File: config.mk
export PLATFORM = asap7
export DESIGN_NAME = fifo_stream_reader
export DESIGN_NICKNAME = d
export VERILOG_FILES = /design/src/rtl/fifo_stream_reader.sv
export SDC_FILE = /design/constraint.sdc
export NUM_CORES = 1
export LEC_CHECK = 0
export BUFFER_PORTS_ARGS = -buffer_cell BUFx4_ASAP7_75t_R
export CORE_MARGIN = 1.5
export CORE_UTILIZATION = 55
export CORNER = BC
export CTS_CLUSTER_DIAMETER = 10
export DETAILED_ROUTE_END_ITERATION = 6
export PLACE_DENSITY = 0.84
export RECOVER_POWER = 50
export SETUP_SLACK_MARGIN = 10.0
export SYNTH_ARGS = -nofsm -noshare
export SYNTH_HDL_FRONTEND = slang
export SYNTH_SLANG_ARGS = --single-unit
export TNS_END_PERCENT = 100
File: constraint.sdc
# times in ps, capacitances in fF
create_clock -name clk -period 246 [get_ports clk]
set_input_delay 49.2 -clock clk [delete_from_list [all_inputs] [get_ports clk]]
set_output_delay 49.2 -clock clk [all_outputs]
set_load 2 [all_outputs]
File: src/rtl/fifo_stream_reader.sv
// fifo_stream_reader
// Read-side adapter for the common synchronous FIFO. It drives the FIFO
// read enable, absorbs the FIFO's fixed one-cycle read latency, and
// presents the words as a valid/ready stream through a small circular
// skid buffer. Consumer backpressure never drops a word. A consumer that
// stays ready still receives one word per cycle.
//
// Read credit: a read is only issued when the buffer is guaranteed to
// have room for the returning word. That guarantee counts the words
// already buffered, plus the read still in flight, minus any word leaving
// this cycle.
//
// Optional build macro: FIFO_STREAM_READER_REG_RE_EN
//   When defined, the credit check ignores the word leaving this cycle.
//   This removes the combinational out_ready -> fifo_re path. It needs
//   BUF_DEPTH >= 3 to keep one word per cycle.

module fifo_stream_reader #(
  parameter int WIDTH     = 8,
  parameter int BUF_DEPTH = 2
) (
  input  logic                           clk,
  input  logic                           reset,
  output logic                           fifo_re,
  input  logic                           fifo_empty,
  input  logic                           fifo_rvalid,
  input  logic [WIDTH-1:0]               fifo_rdata,
  output logic                           out_valid,
  input  logic                           out_ready,
  output logic [WIDTH-1:0]               out_data,
  output logic [$clog2(BUF_DEPTH+1)-1:0] buf_count,
  output logic [31:0]                    words_out
);

  localparam int CW = $clog2(BUF_DEPTH + 1);
  localparam int PW = (BUF_DEPTH > 1) ? $clog2(BUF_DEPTH) : 1;
  localparam logic [PW-1:0] LAST_PTR = PW'(BUF_DEPTH - 1);
  localparam logic [CW-1:0] FULL_OCC = CW'(BUF_DEPTH);
  localparam logic [CW:0]   CREDIT_LIMIT = (CW + 1)'(BUF_DEPTH);

  generate
    if (BUF_DEPTH < 2 || BUF_DEPTH > 8) begin : g_bad_depth
      $error("fifo_stream_reader: BUF_DEPTH must be in the range 2..8");
    end
  endgenerate

  logic [WIDTH-1:0] mem [BUF_DEPTH];
  logic [PW-1:0]    wr_ptr;
  logic [PW-1:0]    rd_ptr;
  logic [CW-1:0]    occ;
  logic [CW-1:0]    occ_next;
  logic             pending;
  logic             drop_rvalid;
  logic             push;
  logic             pop;
  logic [CW:0]      committed;

  function automatic logic [PW-1:0] ptr_inc(input logic [PW-1:0] p);
    return (p == LAST_PTR) ? '0 : p + PW'(1);
  endfunction

  // Handshakes: a returning word is captured unless it belongs to a read
  // issued across reset; a word leaves whenever the head is valid and taken.
  always_comb begin
    push      = fifo_rvalid & ~drop_rvalid;
    out_valid = (occ != '0);
    pop       = out_valid & out_ready;
    out_data  = mem[rd_ptr];
    buf_count = occ;
  end

  // Read credit: issue a read only when the returning word is sure to fit.
  always_comb begin
    committed = {1'b0, occ} + {{CW{1'b0}}, pending};
`ifdef FIFO_STREAM_READER_REG_RE_EN
    fifo_re = ~fifo_empty & (committed < CREDIT_LIMIT);
`else
    fifo_re = ~fifo_empty & ((committed - {{CW{1'b0}}, pop}) < CREDIT_LIMIT);
`endif
  end

  // Occupancy bookkeeping: a push and a pop together leave it unchanged.
  always_comb begin
    occ_next = occ;
    case ({push, pop})
      2'b10:   occ_next = occ + CW'(1);
      2'b01:   occ_next = occ - CW'(1);
      default: occ_next = occ;
    endcase
  end

  // Control state: pointers, occupancy, in-flight flag and delivered count.
  always_ff @(posedge clk) begin
    if (reset) begin
      wr_ptr      <= '0;
      rd_ptr      <= '0;
      occ         <= '0;
      pending     <= 1'b0;
      drop_rvalid <= 1'b1;
      words_out   <= '0;
    end else begin
      drop_rvalid <= 1'b0;
      pending     <= fifo_re & ~fifo_empty;
      occ         <= occ_next;
      if (push) begin
        wr_ptr <= ptr_inc(wr_ptr);
      end
      if (pop) begin
        rd_ptr    <= ptr_inc(rd_ptr);
        words_out <= words_out + 32'd1;
      end
    end
  end

  // Skid storage: data only, so it needs no reset.
  always_ff @(posedge clk) begin
    if (!reset && push) begin
      mem[wr_ptr] <= fifo_rdata;
    end
  end

  // The credit rule must make a push into a full buffer impossible.
  always_ff @(posedge clk) begin
    if (!reset) begin
      a_no_overflow: assert (!(push && occ == FULL_OCC));
    end
  end

endmodule

## After elaboration in Yosys (flattened, before gate mapping)

Memories as Yosys holds them, arrays and structs flattened. A register that Yosys moved wholly into a read port is not among the register bits.
Index checks and enable logic that the tools add are counted.

| cells by class | value |
|---|---|
| multipliers | 0 |
| eq/ne operators | 2 |
| order comparisons | 1 |
| bitwise gates (word level) | 6 |
| add/subtract/negate cells | 7 |
| reductions and logical operators | 4 |
| muxes and demuxes | 8 |
| divide/modulo/power cells | 0 |
| shift operators | 0 |

Operators with widths:

| operator | number |
|---|---|
| adder 32 x 1 -> 32 bit (second input constant) | 1 |
| 2-to-1 mux 1 bit | 7 |
| AND 1 bit | 4 |
| case mux 2 bit (2 select lines) | 1 |
| nonzero test 2 bit | 2 |
| adder 2 x 1 -> 3 bit | 1 |
| < comparator 3 x 2 -> 1 bit (second input constant) | 1 |
| subtractor 3 x 1 -> 3 bit | 1 |
| adder 1 bit (second input constant) | 2 |
| adder 2 x 1 -> 2 bit (second input constant) | 1 |
| == test 2 x 1 -> 1 bit (second input constant) | 1 |
| == test 2 bit (second input constant) | 1 |
| NOT 1 bit | 2 |
| subtractor 2 x 1 -> 2 bit (second input constant) | 1 |
| logical AND 1 bit | 1 |
| zero test 1 bit | 1 |

| storage, ports and cells | value |
|---|---|
| register bits | 38 |
| input port bits | 13 |
| memory bits (writable) | 16 |
| bits in read-only memories | 0 |
| memories | 1 |
| output and inout bits | 44 |
| latch bits | 0 |

Memories:

| memory | depth | width | read ports | clocked after Yosys merged registers in | wr ports | line | text |
|---|---|---|---|---|---|---|---|
| mem | 2 | 8 | 1 | 1 | 1 | 47 | `logic [WIDTH-1:0] mem [BUF_DEPTH];` |

## Longest topological paths before layout

Gate-level depths: netlist (run 1).

| depth | value |
|---|---|
| depth in word-level cells | 6 |
| depth in mapped cells | 7 |
| gate-level depth less buffers | 5 |

## Least setup slack after synthesis (run 1)

Ideal clock, no wire load.

| path | value |
|---|---|
| path type | reg2reg |
| start | register words_out[7] |
| end | register words_out[29] |
| arrival time | 195.3 ps |
| path slack | 35.3 ps |
| required time | 230.6 ps |
| stages on the path, launching flop included | 6 |
| cells stage by stage | DFFHQNx1 -> OR4x1 -> OR5x1 -> OR5x1 -> OR4x1 -> NAND2x1 |

| between the ends | value |
|---|---|
| word-level cells in the longest chain between the ends | 1 |

Ends and longest elaborated chain:

| element | line | text |
|---|---|---|
| from (decl) | 32 | `output logic [31:0] words_out` |
| from (signal assigned) | 110 | `words_out <= words_out + 32'd1;` |
| adder 32 x 1 -> 32 bit | 110 |  |

Every way passes these cells.
A chain may end at the register's enable or synchronous reset.

## Final worst setup path (run 1)

| path | value |
|---|---|
| start | register words_out[15] |
| end | register words_out[28] |

Same word-level chain as after synthesis.

==> results of run 1 <==
[metal layers]
metal,routed length (µm),global-route usage,vias to the layer above
M5,25,0.0197,0
M7,0,0,-
M2,280,0.152,1417
M1,-,-,1122
M6,0,0,0
M3,328,0.123,130
M4,58,0.0236,33
[worst paths after layout]
check,from,to,slack (ps),cells past startpoint
max,words_out[15],words_out[28],14,5
min,reset,drop_rvalid,17,1
max reg2reg,words_out[15],words_out[28],14,5
min reg2reg,mem[1][5],mem[1][5],46,2
[state kept, by name, summed over array words and instances (netlist names), named ones only]
register and flops:
wr_ptr 1, mem 16, pending 1, buf_count 2, rd_ptr 1, words_out 32
drop_rvalid 1
[cell usage after synthesis]
master    instances
AND2x2           19
AND3x1           10
AND4x1            1
AO21x1           10
AOI211x1          1
AOI21x1           8
BUFx2            13
BUFx3             3
BUFx6f            1
DFFHQNx1         55
INVx1            47
NAND2x1          20
NOR2x1           11
NOR3x1            1
OA21x2           19
OAI21x1          14
OR2x2             8
OR3x1            28
OR3x4             2
OR4x1            17
OR4x2             2
OR5x1             5
XNOR2x1           1
XNOR2x2          15
XOR2x2            1
[layout make-up]
class	instances	area [µm²]	share of cell area
multi-input combinational	193	19.8	0.421
sequential	55	16.1	0.342
timing repair buffer	62	6.17	0.131
inverter	47	2.06	0.0437
tap	60	1.75	0.0372
clock buffer	6	0.802	0.0171
clock inverter	2	0.394	0.00837
[kinds of logic (layout without fill, tap and decap cells)]
kind of cell / count (synthesis) / count (layout) / synth area share
AND/OR/NAND/NOR: 124 / 124 / 0.293
buffers and inverters: 64 / 117 / 0.0870
flip-flops: 55 / 55 / 0.409
AO/OA/AOI/OAI: 52 / 52 / 0.142
XOR/XNOR: 17 / 17 / 0.0699
[per-stage QoR]
stage | instance area (µm²) | total power [mW] | hold WS (ps)
finish | 47.0 | 0.790 | 17.1
global route | 47.0 | 0.813 | 15.2
floorplan | 39.2 | 0.550 | 40.0
detailed placement | 45.9 | 0.598 | 44.7
global placement | 45.9 | 0.596 | 44.9
CTS | 47.0 | 0.795 | 15.6
[placed cells by master (no fill, tap or decap)]
cell type      n
BUFx4         55
DFFHQNx1      54
INVx1         47
OR3x1         27
NAND2x1       20
AND2x2        19
OA21x2        19
OR4x1         17
XNOR2x2       15
OAI21x1       14
NOR2x1        11
AO21x1        10
AND3x1        10
BUFx2          9
AOI21x1        8
OR2x2          8
OR5x1          5
BUFx3          3
OR4x2          2
OR3x4          2
AND4x1         1
OR3x2          1
NOR3x1         1
XNOR2x1        1
XOR2x2         1
AOI211x1       1
DFFHQNx2       1
BUFx24         1
CKINVDCx5p33   1
INVx3          1
[worst register-to-register path, stage by stage, from the launching register on]
cell	delay, ps
DFFHQNx1	52
OR4x1	38
OR5x1	35
OR4x1	52
OR3x1	33
AOI21x1	9
[power groups by stage]
stage          clock network (mW)  logic, mW  registers [mW]
6_report                    0.206      0.167           0.417
3_3_place_gp                    0      0.167           0.429
5_1_grt                     0.218      0.175           0.420
2_1_floorplan                   0      0.127           0.423
4_1_cts                     0.209      0.169           0.417
3_5_place_dp                    0      0.168           0.430
[repair_timing]
item	in CTS	in global routing
resized for setup	0	2
setup buffers	0	0
hold buffers	0	0
endpoints found under the setup margin	0	9
==> run_results.csv, run 1 <==
group,metric,value,unit
outcome,status,"complete, no violations",
sta,period_share,0.942,
critical_path,cp_cell_sequence,"OR4x1, OR5x1, OR4x1, OR3x1, AOI21x1",
route,drt_iter0_markers,73,
finish,num_antenna_cells,0,
placement,place_congestion,0.516,
sta,finalSetupTns,0,ps
sta,max_slew_margin,0.679,
die,die_h,11.4,µm
critical_path,critPathKind,"register to register",
placement,dp_hpwl,530,µm
critical_path,path_delay_family,"simple AND/OR/NAND/NOR gates",
finish,final_cells,425,
die,rows,30,
clock_network,clk_path_buf_depth,2,
critical_path,critPathBufInv,0,
job,maxCapViolCount,0,
logic_synthesis,synth_top_area_share,0.409,
sta,fin_ws,14.3,ps
clock_network,cts_tree,"done",
logic_synthesis,ys_types,25,
route,drcViolationCount,0,
finish,fin_util,0.689,
sta,final_max_slew_viol_count,0,
clock_network,cts_sinks,55,
die,coreArea,68.2,µm²
critical_path,cpMostUsedCell,"OR4x1",
sta,min_period,232,ps
logic_synthesis,ys_warn_count,1,
power,seq_power_share,0.528,
finish,syn_to_final_growth,19.9,%
route,wl,692,µm
clock_network,clkTransAtPathRegs,39,ps
sta,finalHoldViolCount,0,
critical_path,max_stage_delay,52,ps
grt,grt-ovfl-total,0,
critical_path,arrival,264,ps
sta,clock_skew,6.00,ps
clock_network,root_buffer,"BUFx2",
logic_synthesis,yosys.area.top_type,"DFFHQNx1",
die,die_w,11.4,µm
sta,rsz0062_at_grt,"false",
placement,port_buffers,56,
grt,grt_use_total,0.0653,
power,intPower,0.584,mW
grt,grt_pass1_wl,1150,µm
sta,worstMarginPinSlew,103,ps
placement,dp_slack,22.5,ps
power,p_switching,0.206,mW
die,die-area,131,µm²
power,p_sw_frac,0.261,
logic_synthesis,syn_inst,312,
power,pwr-share-comb,0.211,
sta,clock.fmax,4320,MHz
finish,drive_gt1_frac,0.378,
route,wl_per_cell,1.63,µm
power,peakVddDrop,4.53,mV
clock_network,clk_latency,45,ps
critical_path,cp.required,278,ps
finish,final_nets,377,
critical_path,critPathCaptureType,"register",
logic_synthesis,seq_area_frac_synth,0.409,
sta,final-setup-viol-count,0,
grt,grt_pass1_vias,2458,
logic_synthesis,synth_nets,325,
hold_path,min_path_type,"input port to register",
power,leakagePower,30.7,nW
critical_path,worst_path_max_delay_cell,"OR4x1",
die,initial_utilization,0.575,
grt,grt_max_degree,29,
route,firstDrtPassIters,2,
clock_network,cts_htree_levels,2,
route,ant_nets,0,
power,p_clk_frac,0.261,
logic_synthesis,avgSynthCellArea,0.126,µm²
clock_network,cts_buffers,5,
die,design.portCount,57,
critical_path,worst_setup_path_start_kind,"register",
critical_path,cp_max_fo,10,
route,vias,2702,
finish,nFillCells,377,
logic_synthesis,ys_ff_latch,55,
power,powerDensity,16800,nW/µm²
route,via_per_inst,6.36,
logic_synthesis,synth_area,39.2,µm²
placement,dpl.cell_count,417,
logic_synthesis,synth_area_leaders,"DFFHQNx1 (41%), OR3x1 (6.2%), XNOR2x2 (6.1%), INVx1 (5.2%), OA21x2 (4.9%)",
Power figures use the tool's default switching activity.
==> run 2, diff against run 1 <==
Settings changed: CTS_BUF_LIST set to BUFx8_ASAP7_75t_R, HOLD_SLACK_MARGIN set to 2.0.
==> run 2 against run 1 <==
Compared with the run above:
- power increased by 2.0%
- register-to-register slack improved by 5 ps
- combinational power about the same
- clock power increased by 7%
- global-route usage about the same
- largest power group unchanged
==> run_results.csv, run 2 (same netlist as run 1, synthesis figures left out) <==
group,metric,value,unit
route,via_per_inst,6.42,
route,vias,2729,
placement,port_buffers,56,
power,leakagePower,30.8,nW
sta,finalHoldViolCount,0,
grt,grt_pass1_wl,1150,µm
route,drcViolationCount,0,
finish,fin_util,0.691,
critical_path,ff2ff_path_depth,5,
finish,final_nets,377,
clock_network,cts_sinks,55,
sta,max_slew_margin,0.679,
die,die_h,11.4,µm
power,total_power,0.805,mW
placement,dp_hpwl,530,µm
finish,num_antenna_cells,0,
die,design.portCount,57,
critical_path,worst_path_max_delay_cell,"DFFHQNx1",
clock_network,cts_buffers,5,
job,maxCapViolCount,0,
grt,grt_max_degree,29,
placement,place_congestion,0.516,
clock_network,clk_path_buf_depth,2,
clock_network,cts_hold_buf,0,
finish,nFillCells,380,
critical_path,cp.required,272,ps
hold_path,whs_endpoint,"drop_rvalid",
finish,syn_to_final_growth,20.1,%
finish,layout_common_cells,"DFFHQNx1 (55), BUFx4 (55), INVx1 (47)",
route,wl_m3,331,µm
critical_path,critPathCaptureType,"register",
sta,min_period,227,ps
critical_path,arrival,253,ps
power,peakVddDrop,4.74,mV
grt,grt-ovfl-total,0,
sta,rsz0062_at_grt,"false",
critical_path,critPathKind,"register to register",
clock_network,cts_resized,0,
die,coreArea,68.2,µm²
finish,drive_gt1_frac,0.373,
critical_path,reg2reg_to,"words_out[27]",
sta,clock.fmax,4410,MHz
die,rows,30,
hold_path,min_path_type,"input port to register",
clock_network,clkTransAtPathRegs,17,ps
finish,largest_register_ffs,32,
clock_network,clk_latency,39,ps
die,die_w,11.4,µm
critical_path,critPathBufInv,0,
finish,regArea,16.0,µm²
clock_network,cts_setup_buffers,0,
sta,period_share,0.921,
critical_path,path_depth,5,
route,wl_per_cell,1.64,µm
route,firstDrtPassIters,2,
grt,grt_use_total,0.0648,
sta,finalSetupTns,0,ps
critical_path,max_stage_delay,51,ps
critical_path,worst_setup_path_start_kind,"register",
clock_network,root_buffer,"BUFx8",
route,wl,696,µm
die,initial_utilization,0.575,
outcome,status,"complete, no violations",
critical_path,setup.reg_to_reg.worst_slack,19,ps
placement,dpl_cell_area,45.9,µm²
sta,final_max_slew_viol_count,0,
sta,final-setup-viol-count,0,
route,ant_nets,0,
route,drt_iter0_markers,64,
critical_path,cpMostUsedCell,"OR3x1",
critical_path,reg2reg_from,"words_out[7]",
critical_path,path_delay_family,"simple AND/OR/NAND/NOR gates",
clock_network,cts_tree,"done",
route,wl_m2,285,µm
grt,grt_pass1_vias,2470,
finish,regMostFlops,"words_out",
finish,multiInputGateArea,19.8,µm²
clock_network,cts_htree_levels,2,
critical_path,cp_max_fo,9,
route,wl_m4,51,µm
die,die-area,131,µm²
hold_path,min_from,"reset",
finish,final_area,47.1,µm²
sta,clock_skew,3.60,ps
sta,worstMarginPinSlew,103,ps
hold_path,worstHoldPathCells,1,
critical_path,cp_cell_sequence,"OR4x1, OR5x1, OR3x1, OR3x1, AOI21x1",
power,powerDensity,17100,nW/µm²
==> run 2: cell types whose count changed in the layout (fill, tap and decap cells not counted), sizes merged <==
cell / previous run / this run
INV: 48 / 49
BUF: 68 / 67
==> run 2: through the flow <==
| step | cells | setup WS (ps) | hold slack (ps) |
|---|---|---|---|
| final | 425 | 19.4 | 25.2 |
| after global routing | 425 | 14.9 | 26.5 |
| after CTS | 425 | 22.1 | 24.5 |
| after detailed placement | 417 | 22.5 | 44.7 |
| after global placement | 417 | 25.7 | 44.9 |
| after floorplan | 312 | 35.3 | 40.0 |
==> run 2: worst max-delay path by stage <==
stage                     slack [ps]             to          from
after CTS                         22  words_out[27]  words_out[7]
final                             19  words_out[27]  words_out[7]
after floorplan                   35  words_out[29]  words_out[7]
after global routing              15  words_out[27]  words_out[7]
after global placement            26  words_out[27]  words_out[7]
after detailed placement          23  words_out[27]  words_out[7]
==> run 2: layout make-up <==
type,instances,area share
clock buffers,5,0.0186
clock inverters,3,0.0102
inverters,47,0.0436
multi-input cells,193,0.420
flip-flops and latches,55,0.340
well taps,60,0.0371
repair buffers,62,0.131
==> run 2: worst reg2reg max path: cells and delay by family, from the launching register on <==
kind            cells  stage delay [ps]
simple gates        4              155
flops               1               51
compound gates      1                9
==> run 2: power breakdown <==
group	internal [mW]	leakage [nW]	switching, mW
combinational	0.107	21.0	0.0602
clock	0.101	0.969	0.120
sequential	0.388	8.77	0.0292
total	0.596	30.8	0.209
==> run 2: metal layers <==
layer,track usage,share of wire,up-vias
M5,0.0216,0.037,0
M6,0,0,0
M2,0.151,0.41,1449
M4,0.0200,0.073,37
M3,0.123,0.48,121
M1,-,-,1122
M7,0,0,-
==> run 3, diff against run 2 <==
--- a/config.mk
+++ b/config.mk
@@ -7,5 +7,4 @@
 export LEC_CHECK = 0
 export BUFFER_PORTS_ARGS = -buffer_cell BUFx4_ASAP7_75t_R
-export CORE_MARGIN = 1.5
 export CORE_UTILIZATION = 55
 export CORNER = BC
==> constraint.sdc (replaced) <==
# times in ps, capacitances in fF
create_clock -name clk -period 246 [get_ports clk]
set_input_delay 12.3 -clock clk [delete_from_list [all_inputs] [get_ports clk]]
set_output_delay 12.3 -clock clk [all_outputs]
set_load 2 [all_outputs]
==> run 3 against run 2 <==
Compared with the run above:
- via count rose by 0.22%
- cell count rose by 2.6%
- register-to-register slack improved by 2 ps
- critical path type unchanged
- largest power group unchanged
==> run_results.csv, run 3 (same netlist as run 1, synthesis figures left out) <==
group,metric,value,unit
outcome,status,"complete, no violations",
sta,final-setup-viol-count,0,
finish,syn_to_final_growth,22.2,%
finish,regMostFlops,"words_out",
route,ant_nets,0,
route,vias,2735,
placement,place_congestion,0.508,
route,via_per_inst,6.27,
die,rows,30,
critical_path,cp_cell_sequence,"OR4x1, OR5x1, OR4x1, OR3x1, AOI21x1",
critical_path,critPathBufInv,0,
critical_path,ff2ff_path_depth,5,
clock_network,cts_htree_levels,2,
route,wl_per_cell,1.54,µm
critical_path,critPathKind,"register to register",
power,peakVddDrop,5.66,mV
hold_path,min_path_type,"input port to register",
grt,grt_max_degree,29,
finish,drive_gt1_frac,0.391,
sta,clock_skew,2.35,ps
route,wl,670,µm
sta,clock.fmax,4450,MHz
route,drt_iter0_markers,28,
sta,rsz0062_at_grt,"false",
clock_network,clk_path_buf_depth,2,
critical_path,path_depth,5,
finish,final_nets,388,
critical_path,worst_path_max_delay_cell,"OR4x1",
clock_network,cts_sinks,55,
sta,final_max_slew_viol_count,0,
critical_path,path_delay_family,"simple AND/OR/NAND/NOR gates",
finish,nFillCells,366,
sta,worstMarginPinSlew,106,ps
sta,period_share,0.913,
die,initial_utilization,0.578,
grt,use_m4,0.0268,
grt,use_m2,0.162,
placement,dp_hpwl,501,µm
job,maxCapViolCount,0,
clock_network,clkTransAtPathRegs,18,ps
critical_path,arrival,251,ps
clock_network,clk_latency,38,ps
critical_path,critPathCaptureType,"register",
critical_path,cpMostUsedCell,"OR4x1",
sta,finalHoldViolCount,0,
grt,gr-max-usage-layer,"M2",
grt,grt_pass1_wl,1110,µm
critical_path,max_stage_delay,53,ps
finish,layout_common_cells,"DFFHQNx1 (55), BUFx4 (55), INVx1 (47)",
power,powerDensity,16900,nW/µm²
grt,grt_pass1_vias,2615,
finish,multiInputGateArea,19.8,µm²
finish,regArea,16.0,µm²
die,die_h,10.4,µm
sta,min_period,225,ps
hold_path,worstHoldPathCells,3,
power,leakagePower,31.3,nW
grt,grt-ovfl-total,0,
sta,max_slew_margin,0.669,
placement,port_buffers,56,
critical_path,cp.required,272,ps
finish,num_antenna_cells,0,
clock_network,cts_buffers,5,
finish,fin_util,0.707,
die,die_w,10.4,µm
grt,grtUsagem3,0.153,
sta,finalSetupTns,0,ps
die,coreArea,67.8,µm²
clock_network,cts_tree,"done",
critical_path,worst_setup_path_start_kind,"register",
clock_network,root_buffer,"BUFx8",
grt,grt_use_total,0.0756,
route,firstDrtPassIters,3,
die,die-area,109,µm²
finish,largest_register_ffs,32,
route,drcViolationCount,0,
critical_path,cp_max_fo,10,
die,design.portCount,57,
[run 3: metal layers]
| layer | part of all wire | vias up | routed length [µm] |
|---|---|---|---|
| M7 | 0 | - | 0 |
| M6 | 0 | 0 | 0 |
| M5 | 0.043 | 0 | 29 |
| M4 | 0.076 | 38 | 51 |
| M3 | 0.49 | 122 | 329 |
| M2 | 0.39 | 1429 | 259 |
| M1 | - | 1146 | - |
[run 3: final timing paths]
check                                endpoint  slack [ps]     startpoint
worst max-delay path            words_out[28]          21  words_out[15]
worst min-delay path                mem[0][1]           2  fifo_rdata[1]
worst min register to register      mem[1][6]          46      mem[1][6]
worst max register to register  words_out[28]          21  words_out[15]
[run 3: power breakdown]
part           internal, mW  total (mW)  switching [mW]
Sequential            0.388       0.418          0.0294
Combinational         0.109       0.170          0.0605
Clock                 0.101       0.222           0.121
[run 3: layout make-up]
cell class              instances  share of cell area
flip-flops and latches         55               0.335
multi-input cells             193               0.413
clock buffers                   5              0.0183
repair buffers                 73               0.145
clock inverters                 3              0.0100
inverters                      47              0.0429
well taps                      60              0.0365
[run 3: per-stage QoR]
stage	setup slack, ps	cell area (µm²)	cells	total power [mW]	hold slack (ps)
2_1_floorplan	35.3	39.2	312	0.550	3.10
3_3_place_gp	28.3	45.9	417	0.595	29.6
3_5_place_dp	24.7	45.9	417	0.596	29.3
4_1_cts	24.4	48.0	436	0.814	3.75
5_1_grt	15.9	47.9	436	0.830	3.58
6_report	21.5	47.9	436	0.810	2.32
[run 3: worst min-delay path: stages]
cell    delay [ps]
BUFx2           10
BUFx4           17
AO21x1          14
[run 3: repair_timing]
action,in CTS,in global routing
gates resized for setup,0,0
setup buffers,0,0
hold endpoints to repair,25,0
hold buffers,11,0
